File: config.mk
export PLATFORM = ihp-sg13g2
export DESIGN_NAME = status_reg
export DESIGN_NICKNAME = d
export VERILOG_FILES = /design/src/rtl/status_reg.sv
export SDC_FILE = /design/constraint.sdc
export NUM_CORES = 1
export LEC_CHECK = 0
export BUFFER_PORTS_ARGS = -buffer_cell sg13g2_buf_2
export CAP_MARGIN = 20
export CORE_AREA = 24 24 87 90
export DETAILED_ROUTE_END_ITERATION = 16
export DIE_AREA = 0 0 111 114
export SYNTH_ARGS = -nofsm -noshare
export SYNTH_HDL_FRONTEND = slang
export SYNTH_SLANG_ARGS = --single-unit
File: constraint.sdc
create_clock -name clk -period 1.8 [get_ports clk]
set_clock_uncertainty 0.2 [all_clocks]
set_input_delay 0.18 -clock clk [delete_from_list [all_inputs] [get_ports clk]]
set_output_delay 0.18 -clock clk [all_outputs]
set_load 0.005 [all_outputs]
File: src/rtl/status_reg.sv
// status_reg: 6502 processor status (P) register.
// Holds N, V, D, I, Z, C; derives ALU flags from the ALU result,
// services PHP/PLP/RTI/BRK and evaluates conditional-branch tests.
module status_reg (
    input  logic       clk,
    input  logic       reset_n,
    input  logic [7:0] alu_a,
    input  logic [7:0] alu_b,
    input  logic [7:0] alu_f,
    input  logic       alu_co,
    input  logic       alu_sub,
    input  logic       en_nz,
    input  logic       en_c,
    input  logic       en_v,
    input  logic       bit_mode,
    input  logic [2:0] flag_op,
    input  logic       ld_p,
    input  logic [7:0] db,
    input  logic       irq_take,
    input  logic       brk_in,
    input  logic [2:0] cond,
    output logic [7:0] p_push,
    output logic       c_out,
    output logic       d_out,
    output logic       i_out,
    output logic       br_taken
);

    // Explicit flag set/clear instruction codes
    localparam logic [2:0] OP_NONE = 3'd0;
    localparam logic [2:0] OP_CLC  = 3'd1;
    localparam logic [2:0] OP_SEC  = 3'd2;
    localparam logic [2:0] OP_CLI  = 3'd3;
    localparam logic [2:0] OP_SEI  = 3'd4;
    localparam logic [2:0] OP_CLD  = 3'd5;
    localparam logic [2:0] OP_SED  = 3'd6;
    localparam logic [2:0] OP_CLV  = 3'd7;

    // Stored flags
    logic n_reg, v_reg, d_reg, i_reg, z_reg, c_reg;
    logic n_next, v_next, d_next, i_next, z_next, c_next;

    // ALU-derived flag candidates
    logic n_alu, v_alu, z_alu;
    logic b7_eff;

    // Only the sign bits of the operands matter for overflow detection
    logic unused_operand_bits;
    assign unused_operand_bits = ^{alu_a[6:0], alu_b[5:0]};

    // Derive N/Z/V candidates from the ALU operands and result
    always_comb begin
        z_alu  = (alu_f == 8'h00);
        b7_eff = alu_b[7] ^ alu_sub;
        if (bit_mode) begin
            n_alu = alu_b[7];
            v_alu = alu_b[6];
        end else begin
            n_alu = alu_f[7];
            // Signed overflow: operands agree in sign, result disagrees
            v_alu = (alu_a[7] == b7_eff) && (alu_f[7] != alu_a[7]);
        end
    end

    // Next N and Z: stack load wins, otherwise ALU update when enabled
    always_comb begin
        n_next = n_reg;
        z_next = z_reg;
        if (ld_p) begin
            n_next = db[7];
            z_next = db[1];
        end else if (en_nz) begin
            n_next = n_alu;
            z_next = z_alu;
        end
    end

    // Next C: stack load, then CLC/SEC, then ALU carry-out
    always_comb begin
        c_next = c_reg;
        if (ld_p) begin
            c_next = db[0];
        end else if (flag_op == OP_CLC) begin
            c_next = 1'b0;
        end else if (flag_op == OP_SEC) begin
            c_next = 1'b1;
        end else if (en_c) begin
            c_next = alu_co;
        end
    end

    // Next V: stack load, then CLV, then ALU overflow / BIT bit 6
    always_comb begin
        v_next = v_reg;
        if (ld_p) begin
            v_next = db[6];
        end else if (flag_op == OP_CLV) begin
            v_next = 1'b0;
        end else if (en_v) begin
            v_next = v_alu;
        end
    end

    // Next D: stack load, then CLD/SED
    always_comb begin
        d_next = d_reg;
        if (ld_p) begin
            d_next = db[3];
        end else if (flag_op == OP_CLD) begin
            d_next = 1'b0;
        end else if (flag_op == OP_SED) begin
            d_next = 1'b1;
        end
    end

    // Next I: interrupt entry always masks, even over a stack load or CLI
    always_comb begin
        i_next = i_reg;
        if (irq_take) begin
            i_next = 1'b1;
        end else if (ld_p) begin
            i_next = db[2];
        end else if (flag_op == OP_CLI) begin
            i_next = 1'b0;
        end else if (flag_op == OP_SEI) begin
            i_next = 1'b1;
        end
    end

    // Flag storage; reset leaves interrupts masked
    always_ff @(posedge clk or negedge reset_n) begin
        if (!reset_n) begin
            n_reg <= 1'b0;
            v_reg <= 1'b0;
            d_reg <= 1'b0;
            i_reg <= 1'b1;
            z_reg <= 1'b0;
            c_reg <= 1'b0;
        end else begin
            n_reg <= n_next;
            v_reg <= v_next;
            d_reg <= d_next;
            i_reg <= i_next;
            z_reg <= z_next;
            c_reg <= c_next;
        end
    end

    // Branch test: cond[2:1] picks the flag, cond[0] picks the polarity
    always_comb begin
        logic sel_flag;
        sel_flag = n_reg;
        case (cond[2:1])
            2'b00:   sel_flag = n_reg;
            2'b01:   sel_flag = v_reg;
            2'b10:   sel_flag = c_reg;
            default: sel_flag = z_reg;
        endcase
        br_taken = ~(sel_flag ^ cond[0]);
    end

    // Stack image: bit 5 reads as 1, bit 4 reflects BRK vs hardware IRQ
    assign p_push = {n_reg, v_reg, 1'b1, brk_in, d_reg, i_reg, z_reg, c_reg};
    assign c_out  = c_reg;
    assign d_out  = d_reg;
    assign i_out  = i_reg;

endmodule

* Word level (Yosys, flattened, before mapping) *
Cells that the tools add are included.

operators by class
  equality and inequality tests = 11
  multiplexer cells = 21
  bitwise logic cells = 3
  reductions and logical operators = 8

operators by type and width
  operator                                        count
  two-way mux 1 bit                               20
  == test 3 bit (second input constant)           4
  logical NOT 8 bit                               1
  nonzero test 4 bit                              2
  == test 3 x 2 -> 1 bit (second input constant)  2
  nonzero test 3 bit                              2
  == test 3 x 1 -> 1 bit (second input constant)  1
  case mux 1 bit (3 select lines)                 1
  == test 2 x 1 -> 1 bit (second input constant)  1
  == test 2 bit (second input constant)           1
  logical NOT 2 bit                               1
  nonzero test 2 bit                              1
  XOR 1 bit                                       2
  == test 1 bit                                   1
  logical AND 1 bit                               1
  inequality test 1 bit                           1
  inverter 1 bit                                  1

word-level totals
  register bits after elaboration = 6
  bits of input ports = 49

* Longest topological paths before layout *
Gate-level depths: netlist of the first run.

  depth in word-level cells = 7
  depth in mapped cells = 5

* Worst setup path after synthesis of the first run *
OpenSTA, ideal clock, no wires.

  path type = input to register
  from = in en_c
  to = reg c_reg (netlist: c_out)
  data arrival time = 0.558 ns
  data required time = 1.481 ns
  slack = 0.923 ns
  stages on the path = 4
  buffers on the path = 0
  path through = mux2_1 -> o21ai_1 -> a21oi_1 -> a21o_1

between the ends
  word-level cells in the longest chain between the ends = 1

RTL lines
  item                                 RTL line  text
  start, declared                      13        input logic en_c,
  nonzero test 4 bit (no source line)  -
  end signal, assigned                 145       c_reg <= c_next;
  end, declared                        40        logic n_reg, v_reg, d_reg, i_reg, z_reg, c_reg;

No other way between the ends.
A chain may end at the register's enable or synchronous reset.

* Worst setup path after layout of the first run *
  from = reg v_reg
  to = out br_taken

between the ends
  word-level cells in the longest chain between the ends = 3

RTL lines
  item                             RTL line  text
  start, declared                  40
  start signal, assigned           141       v_reg <= v_next;
  case mux 1 bit (3 select lines)  153       case (cond[2:1])
  XOR 1 bit                        159       br_taken = ~(sel_flag ^ cond[0]);
  inverter 1 bit                   159
  end, declared                    26        output logic br_taken

No other way between the ends.

==> results of run 1 <==
power breakdown:
| part | switching, W | total, W | internal (W) |
|---|---|---|---|
| combinational | 0.0000328 | 0.0000831 | 0.0000504 |
| sequential | 0.00000655 | 0.000199 | 0.000192 |
| clock | 0.0000290 | 0.0000618 | 0.0000327 |
| total | 0.0000683 | 0.000344 | 0.000275 |
per-stage QoR:
step / cell area [um2] / power, W / hold WS (ns) / util, %
after detailed placement: 1160 / 0.000284 / 0.0960 / 30.5
after global placement: 1160 / 0.000281 / 0.0916 / 30.5
after CTS: 1200 / 0.000347 / 0.00710 / 31.6
final: 1200 / 0.000344 / 0.00814 / 31.6
after floorplan: 853 / 0.000238 / 0.0328 / -
after global routing: 1200 / 0.000364 / 0.00218 / 31.6
cell usage after synthesis:
master    number  area share [%]
a21o_1         1             1.5
a21oi_1        5             5.3
a22oi_1        2             2.5
and3_1         1             1.5
buf_1          8             6.8
buf_8          1             2.8
dfrbpq_1       6              34
inv_1          5             3.2
mux2_1         3             6.4
mux4_1         1             4.5
nand2_1        4             3.4
nand2b_1       3             3.2
nand3_1        2             2.1
nor2b_1        4             4.3
nor2b_2        1             1.5
nor3_1         1             1.1
nor4_1         3             3.8
o21ai_1        7             7.4
tiehi          1            0.85
xnor2_1        2             3.4
worst paths after layout:
path | from | end | slack, ns | cells past startpoint
setup / recovery | v_reg | br_taken | 0.70 | 3
hold / removal | db[7] | n_reg | 0.008 | 3
setup reg to reg | c_out | c_out | 0.88 | 4
min in group asynchronous | reset_n | i_out | 0.07 | 1
hold reg to reg | z_reg | z_reg | 0.15 | 2
max in group asynchronous | reset_n | n_reg | 1.31 | 1
area by class of cell:
cell class | instances | area [um2]
clock buffer | 3 | 27.2
timing repair buffer | 44 | 405
sequential | 6 | 294
multi-input combinational | 40 | 443
inverter | 5 | 27.2
fill | 269 | 2600
tie | 1 | 7.26
worst register-to-register path, stage by stage (launching register included):
cell and delay (ns):
dfrbpq_1 0.20, mux2_1 0.14, o21ai_1 0.11, a21oi_1 0.05, a21o_1 0.11
what timing repair did:
item                                   4_1_cts  5_1_grt
endpoints found under the hold margin        1        0
hold buffers                                 1        0
resized for setup                            0        0
cell families after synthesis:
logic type,after synthesis
AND/OR/NAND/NOR,19
AO/OA/AOI/OAI,15
buffers and inverters,14
flip-flops,6
multiplexers,4
XOR/XNOR,2
other,1
metal layers:
| layer | vias up | track usage [%] | part of all wire (%) | wire, um |
|---|---|---|---|---|
| Metal1 | 285 | - | - | - |
| Metal2 | 243 | 7.25 | 48 | 1340 |
| Metal3 | 4 | 5.46 | 51 | 1420 |
| Metal4 | 0 | 0 | 0.58 | 16 |
| Metal5 | - | 0 | 0 | 0 |
==> reports/metrics.csv, run 1 <==
stage,metric,value,unit
route,drt-vias-per-instance,5.37,
die,n_tap_cell,0,
global_route,grt_use_total,3.12,%
route,ant_nets,0,
timing,setup_violations,0,
synthesis,synth.avg_cell_area,14.0,um2
synthesis,syn_inst,61,
route,drt-initial-drc-count,34,
die,die_h,114,um
synthesis,syn_nets,110,
clock_network,cts_setup_buffers,0,
clock_network,clkTransAtPathRegs,0.03,ns
finish,antenna_cells,0,
synthesis,yosysWarnings,1,
job,maxCapViolCount,0,
route,drc,0,
timing,hold_violations,0,
placed_design,place_ws,0.774,ns
timing,fin_crit_sh,61.0,%
die,fp-row-count,16,
finish,instances_no_fill,99,
critical_path,path_buf_inv,1,
global_route,overflow,0,
global_route,grt_max_degree,8,
clock_network,cts_root_buf,buf_2,
timing,max_clock_freq,0.910,GHz
die,core,3800,um2
power_and_ir_drop,p_leak,166,nW
synthesis,syn-cell-area,853,um2
route,vias,532,
clock_network,htree_levels,1,
global_route,grt_antenna_before_repair,0,
global_route,grt_pass1_wl,4060,um
die,dieArea,12700,um2
route,wl_per_cell,28.0,um
finish,syn_to_final_growth,41.1,%
placed_design,dp_cells,95,
critical_path,arrival,0.72,ns
critical_path,cp_data_required_time,1.42,ns
die,io_pins,61,
clock_network,numCtsBuffers,3,
synthesis,ys_ff_latch,6,
synthesis,synth-compound-area-share,16.8,%
synthesis,synthSimpleGateAreaFrac,20.9,%
die,start_util,22.4,%
timing,slew_violations,0,
clock_network,clk_latency,0.14,ns
hold_path,hp-class,input pin to flip-flop,
placed_design,hpwl,2520,um
timing,period_needed,1.10,ns
critical_path,cpPeakStageDelay,0.20,ns
status,outcome,"complete, no violations",
finish,layout_common_cells,"buf_2, o21ai_1, dfrbpq_1",
timing,layout_setup_ws,0.701,ns
synthesis,ys_seq_area_share,34.5,%
critical_path,crit_type,flip-flop to primary output,
timing,setup_tns,0,ns
placed_design,finalWeightedCongestion,0.533,
timing,max-slew-margin-rel,94.0,%
critical_path,end_kind,primary output,
finish,fin_nets,150,
power_and_ir_drop,power_density,286,nW/um2
die,die_w,111,um
synthesis,synth_comb_area_leader,simple AND/OR/NAND/NOR gates,
timing,rsz0062_at_grt,false,
synthesis,muxShareOfSynthArea,10.9,%
synthesis,synth_xor_area_share,3.40,%
critical_path,cp_top_family,flip-flops,
clock_network,cts_tree,done,
timing,worst_pin_slew,0.150,ns
route,firstDrtPassIters,4,
finish,layout_commonest_cell,buf_2,
critical_path,startpoint_type,flip-flop,
route,routed_wl,2770,um
global_route,grt_pass1_vias,603,
clock_network,cts.sinks,6,
finish,drive_gt1_share,46.5,%
critical_path,crit_chain,mux4_1 > xnor2_1 > buf_2,
critical_path,worstPathMaxFanout,3,
power_and_ir_drop,vdd_drop_max,0.00187,V
critical_path,slowest_stage,dfrbpq_1,
clock_network,clk_path_buf_depth,2,
placed_design,io_buffers,42,
synthesis,ys_types,20,
timing,drv_fanout,0,
Note: power is estimated with default switching activity, not from simulation.
==> run 2, diff against run 1 <==
==> constraint.sdc (replaced) <==
create_clock -name clk -period 1.1 [get_ports clk]
set_clock_uncertainty 0.2 [all_clocks]
set_input_delay 0.11 -clock clk [delete_from_list [all_inputs] [get_ports clk]]
set_output_delay 0.11 -clock clk [all_outputs]
set_load 0.005 [all_outputs]
==> run 2 against run 1 <==
Hold slack worse by 0.0076 ns. First-iteration DRC count down 53%. Via count increased by 7.7%. Critical endpoint is now z_reg. Cell count increased by 16%. Clock-buffer cell count did not move. Clock power increased by 67%. Largest cell class is now buffers.
==> reports/metrics.csv, run 2 (synthesis gave the netlist of run 1 again) <==
stage,metric,value,unit,change
critical_path,slowest_stage,dlygate4sd3_1,,
critical_path,worstPathMaxFanout,1,,-2
die,fp-row-count,16,,unchanged
critical_path,cpPeakStageDelay,0.36,ns,+0.16 ns
clock_network,cts_root_buf,buf_2,,
power_and_ir_drop,power_density,402,nW/um2,+41%
die,die_h,114,um,unchanged
finish,antenna_cells,0,,unchanged
critical_path,end_kind,flip-flop,,
clock_network,cts.sinks,6,,unchanged
timing,max-slew-margin-rel,96.1,%,+2.1 points
route,vias,573,,+7.7%
power_and_ir_drop,finalPower,0.000603,W,+75%
power_and_ir_drop,p_leak,152,nW,-8.8%
timing,max_clock_freq,0.963,GHz,
finish,layout_common_cells,"buf_2, dlygate4sd3_1, o21ai_1",,
clock_network,clkTransAtPathRegs,0.04,ns,about the same
placed_design,hpwl,2530,um,+0.54%
finish,fin_nets,166,,+11%
timing,fin_hold_ws,0.000566,ns,-0.00757 ns
hold_path,worstHoldStart,alu_f[7],,
clock_network,clk_path_buf_depth,2,,unchanged
global_route,grt_max_degree,7,,-1
critical_path,crit_chain,dlygate4sd3_1 > buf_2 > nor4_2 > nand3_1 > a22oi_1,,
clock_network,cts_tree,done,,
timing,setup_violations,0,,unchanged
clock_network,clk_latency,0.15,ns,about the same
route,drc,0,,unchanged
route,drt-vias-per-instance,4.98,,-7.3%
timing,rsz0062_at_grt,false,,
critical_path,startpoint,alu_f[0],,
placed_design,io_buffers,42,,unchanged
timing,period_needed,1.04,ns,
timing,drv_fanout,0,,unchanged
route,ant_nets,0,,unchanged
route,routed_wl,2960,um,+6.9%
global_route,grt_pass1_vias,634,,+5.1%
finish,fill_cells,263,,-2.2%
finish,layout_commonest_cell,buf_2,,
timing,hold_violations,0,,unchanged
critical_path,path_buf_inv,2,,+1
die,start_util,22.4,%,unchanged
global_route,grt_antenna_before_repair,0,,unchanged
critical_path,startpoint_type,input pin,,
global_route,overflow,0,,unchanged
placed_design,finalWeightedCongestion,0.532,,about the same
critical_path,cp_top_family,buffers and inverters,,
timing,setup_tns,0,ns,unchanged
critical_path,crit_type,input pin to flip-flop,,
finish,drive_gt1_share,43.5,%,-3.0 points
die,io_pins,61,,unchanged
clock_network,htree_levels,1,,unchanged
hold_path,hp-class,input pin to flip-flop,,
timing,slew_violations,0,,unchanged
die,die_w,111,um,unchanged
timing,fin_crit_sh,94.4,%,
power_and_ir_drop,vdd_drop_max,0.00176,V,-5.7%
placed_design,place_area,1160,um2,unchanged
timing,worst_pin_slew,0.0986,ns,-0.0515 ns
job,maxCapViolCount,0,,unchanged
critical_path,cp_data_required_time,0.92,ns,-0.50 ns
global_route,grt_pass1_wl,4320,um,+6.4%
critical_path,arrival,0.86,ns,+0.14 ns
route,drt-initial-drc-count,16,,-53%
critical_path,regToRegStartpoint,c_out,,
die,core,3800,um2,unchanged
die,dieArea,12700,um2,unchanged
finish,design_area,1500,um2,+25%
die,n_tap_cell,0,,unchanged
route,wl_per_cell,25.8,um,-8.0%
global_route,grt_use_total,3.30,%,+0.18 points
clock_network,numCtsBuffers,3,,unchanged
route,firstDrtPassIters,3,,-1
finish,syn_to_final_growth,75.7,%,
status,outcome,"complete, no violations",,
[run 2: cell count changes in the layout (fill, tap and decap cells not counted)]
cell | before | now
nor4_2 | 0 | 3
dlygate4sd3_1 | 1 | 17
dfrbpq_1 | 6 | 5
dfrbpq_2 | 0 | 1
nor4_1 | 3 | 0
[run 2: path summary, 6_finish.rpt]
check                      depth (start not counted)    end  slack (ns)
setup / recovery                                   5  z_reg        0.06
hold / removal                                     4  z_reg      0.0006
setup reg to reg                                   4  c_out        0.17
hold reg to reg                                    2  v_reg        0.14
max in group asynchronous                          2  c_out        0.32
min in group asynchronous                          2  v_reg        0.35
[run 2: final cells by class]
type	count	area, um2	area share (%)
tie	1	7.26	0.484
sequential	6	296	19.7
timing repair buffer	60	666	44.4
inverter	5	27.2	1.82
clock buffer	3	27.2	1.82
multi-input combinational	40	475	31.7
[run 2: power breakdown]
group	switching [W]	internal (W)	total [W]
Combinational	0.0000601	0.000114	0.000174
Clock	0.0000495	0.0000535	0.000103
Sequential	0.0000104	0.000315	0.000326
[run 2: stage by stage]
stage	util (%)	instances	worst slack, ns
floorplan	-	61	0.248
global placement	30.5	95	0.195
detailed placement	30.5	95	0.174
CTS	38.5	115	0.0242
global route	39.4	115	0.00996
finish	39.4	115	0.0619
[run 2: metal layers]
layer	up-vias	wire [um]	track usage, %
Metal5	-	0	0
Metal4	0	87	0.231
Metal3	12	1390	5.31
Metal2	244	1480	8.06
Metal1	317	-	-
[run 2: worst min-delay path: stages]
cell     delay [ns]
buf_2          0.07
nor4_2         0.04
nand3_1        0.04
a22oi_1        0.04
[run 2: timing repair]
action / 4_1_cts / 5_1_grt
setup endpoints to repair: 0 / 3
resized for setup: 0 / 4
setup buffers: 0 / 0
hold buffers: 17 / 0
endpoints found under the hold margin: 12 / 0
==> run 3, diff against run 2 <==
--- a/config.mk
+++ b/config.mk
@@ -6,10 +6,12 @@
 export NUM_CORES = 1
 export LEC_CHECK = 0
 export BUFFER_PORTS_ARGS = -buffer_cell sg13g2_buf_2
-export CAP_MARGIN = 20
+export CAP_MARGIN = 40
 export CORE_AREA = 24 24 87 90
 export DETAILED_ROUTE_END_ITERATION = 16
 export DIE_AREA = 0 0 111 114
+export GPL_ROUTABILITY_DRIVEN = 0
+export RECOVER_POWER = 50
 export SYNTH_ARGS = -nofsm -noshare
 export SYNTH_HDL_FRONTEND = slang
 export SYNTH_SLANG_ARGS = --single-unit
==> run 3 against run 2 <==
First-iteration DRC count grew 13%. Hold slack is essentially flat. Cell area shrank 0.48%. Sequential power is essentially flat. Cell count is the same. Register-to-register slack is essentially flat. Highest routed layer unchanged. Total power shrank 0.60%. Sequential share of layout area grew 0.096 points. Flip-flop and latch count is the same. Clock power is essentially flat. Wire length shrank 0.54%. Critical path depth is the same.
==> reports/metrics.csv, run 3 (synthesis gave the netlist of run 1 again) <==
stage,metric,value,unit,change
global_route,grtUsagemetal4,0.231,%,unchanged
critical_path,cp_top_family,buffers and inverters,,
placed_design,hpwl,2530,um,unchanged
timing,setup_tns,0,ns,unchanged
global_route,grt_pass1_wl,4320,um,unchanged
power_and_ir_drop,finalPower,0.000599,W,-0.60%
hold_path,hp-class,input pin to flip-flop,,
die,dieArea,12700,um2,unchanged
finish,design_area,1490,um2,-0.48%
clock_network,cts.sinks,6,,unchanged
timing,slew_violations,0,,unchanged
global_route,grt_max_degree,7,,unchanged
power_and_ir_drop,p_sw,0.000119,W,-1.0%
status,outcome,"complete, no violations",,
clock_network,clk_path_buf_depth,2,,unchanged
die,core,3800,um2,unchanged
critical_path,slowest_stage,dlygate4sd3_1,,
job,maxCapViolCount,0,,unchanged
global_route,overflow,0,,unchanged
power_and_ir_drop,combPwrFrac,28.6,%,-0.2 points
clock_network,cts_root_buf,buf_2,,
timing,setup_violations,0,,unchanged
route,drt-initial-drc-count,18,,+2
critical_path,crit_chain,dlygate4sd3_1 > buf_2 > nor4_2 > nand3_1 > a22oi_1,,
clock_network,clkTransAtPathRegs,0.04,ns,about the same
timing,rsz0062_at_grt,false,,
finish,syn_to_final_growth,74.9,%,
power_and_ir_drop,internal-power,0.000480,W,-0.50%
power_and_ir_drop,power_density,402,nW/um2,-0.12%
critical_path,crit_type,input pin to flip-flop,,
route,vias,583,,+1.7%
die,n_tap_cell,0,,unchanged
critical_path,path_buf_inv,2,,unchanged
route,drc,0,,unchanged
power_and_ir_drop,pwr-share-seq,54.3,%,+0.2 points
finish,layout_commonest_cell,buf_2,,
die,start_util,22.4,%,unchanged
clock_network,cts_setup_buffers,0,,unchanged
critical_path,worstPathMaxFanout,1,,unchanged
timing,period_needed,1.04,ns,+0.000887 ns
route,firstDrtPassIters,2,,-1
timing,worst_pin_slew,0.170,ns,+0.0711 ns
critical_path,arrival,0.86,ns,about the same
critical_path,cpPeakStageDelay,0.36,ns,about the same
finish,layout_common_cells,"buf_2, dlygate4sd3_1, o21ai_1",,
clock_network,htree_levels,1,,unchanged
critical_path,startpoint_type,input pin,,
power_and_ir_drop,vdd_drop_max,0.00176,V,about the same
route,wl_per_cell,25.6,um,-0.54%
clock_network,clk_latency,0.15,ns,about the same
critical_path,end_kind,flip-flop,,
global_route,grt_pass1_vias,634,,unchanged
finish,fin_nets,166,,unchanged
route,drt-vias-per-instance,5.07,,+1.7%
clock_network,numCtsBuffers,3,,unchanged
timing,max_clock_freq,0.963,GHz,about the same
route,ant_nets,0,,unchanged
placed_design,io_buffers,42,,unchanged
power_and_ir_drop,swShare,19.8,%,-0.081 points
timing,max-slew-margin-rel,93.2,%,-2.8 points
placed_design,place_area,1160,um2,unchanged
timing,hold_violations,0,,unchanged
clock_network,cts_tree,done,,
finish,antenna_cells,0,,unchanged
timing,drv_fanout,0,,unchanged
route,routed_wl,2950,um,-0.54%
die,die_h,114,um,unchanged
die,fp-row-count,16,,unchanged
die,die_w,111,um,unchanged
critical_path,cp_data_required_time,0.92,ns,about the same
finish,drive_gt1_share,40.0,%,-3.5 points
global_route,busiest_layer,Metal2,,
die,io_pins,61,,unchanged
power_and_ir_drop,p_clk_share,17.1,%,about the same
global_route,grt_antenna_before_repair,0,,unchanged
timing,fin_crit_sh,94.5,%,about the same
global_route,grt_util_metal3,5.31,%,unchanged
power_and_ir_drop,p_leak,152,nW,+0.33%
global_route,grt_use_total,3.30,%,unchanged
global_route,use_metal2,8.06,%,unchanged
-- run 3: metal layers --
| metal | wire (um) | share of wire (%) |
|---|---|---|
| Metal2 | 1480 | 50 |
| Metal3 | 1380 | 47 |
| Metal4 | 87 | 3.0 |
| Metal5 | 0 | 0 |
-- run 3: what timing repair did --
item,in CTS,in global routing
hold buffers,17,0
setup endpoints to repair,0,3
gates resized for setup,0,4
hold endpoints to repair,12,0
-- run 3: final cells by class --
| type | instances | area, um2 |
|---|---|---|
| Tie cell | 1 | 7.26 |
| Clock buffer | 3 | 27.2 |
| Sequential cell | 6 | 296 |
| Timing Repair Buffer | 60 | 659 |
| Fill cell | 262 | 2310 |
| Inverter | 5 | 27.2 |
| Multi-Input combinational cell | 40 | 475 |
-- run 3: worst min-delay path: stages --
cell,delay [ns]
buf_2,0.07
nor4_2,0.04
nand3_1,0.04
a22oi_1,0.04
-- run 3: power groups by stage --
stage	Combinational (W)	Sequential [W]	Clock (W)
finish	0.000171	0.000325	0.000103
global route	0.000189	0.000328	0.000118
CTS	0.000174	0.000325	0.000106
detailed placement	0.000137	0.000328	0
global placement	0.000132	0.000328	0
floorplan	0.0000655	0.000325	0
-- run 3: path summary, 6_finish.rpt --
kind	start	end	slack, ns	depth (start not counted)
worst max-delay path	alu_f[3]	z_reg	0.06	5
worst min-delay path	alu_f[7]	z_reg	0.0006	4
worst max register to register	c_out	c_out	0.17	4
worst min register to register	v_reg	v_reg	0.14	2
max in group asynchronous	reset_n	c_out	0.26	2
min in group asynchronous	reset_n	v_reg	0.42	2
-- run 3: stage by stage --
step / hold WS (ns) / std cells / utilization, % / setup slack, ns
after global routing: 0.00633 / 115 / 39.2 / 0.00996
final: 0.000630 / 115 / 39.2 / 0.0610
after detailed placement: 0.0200 / 95 / 30.5 / 0.174
after global placement: 0.0200 / 95 / 30.5 / 0.195
after CTS: 0.000861 / 115 / 38.5 / 0.0242
after floorplan: -0.0372 / 61 / - / 0.248
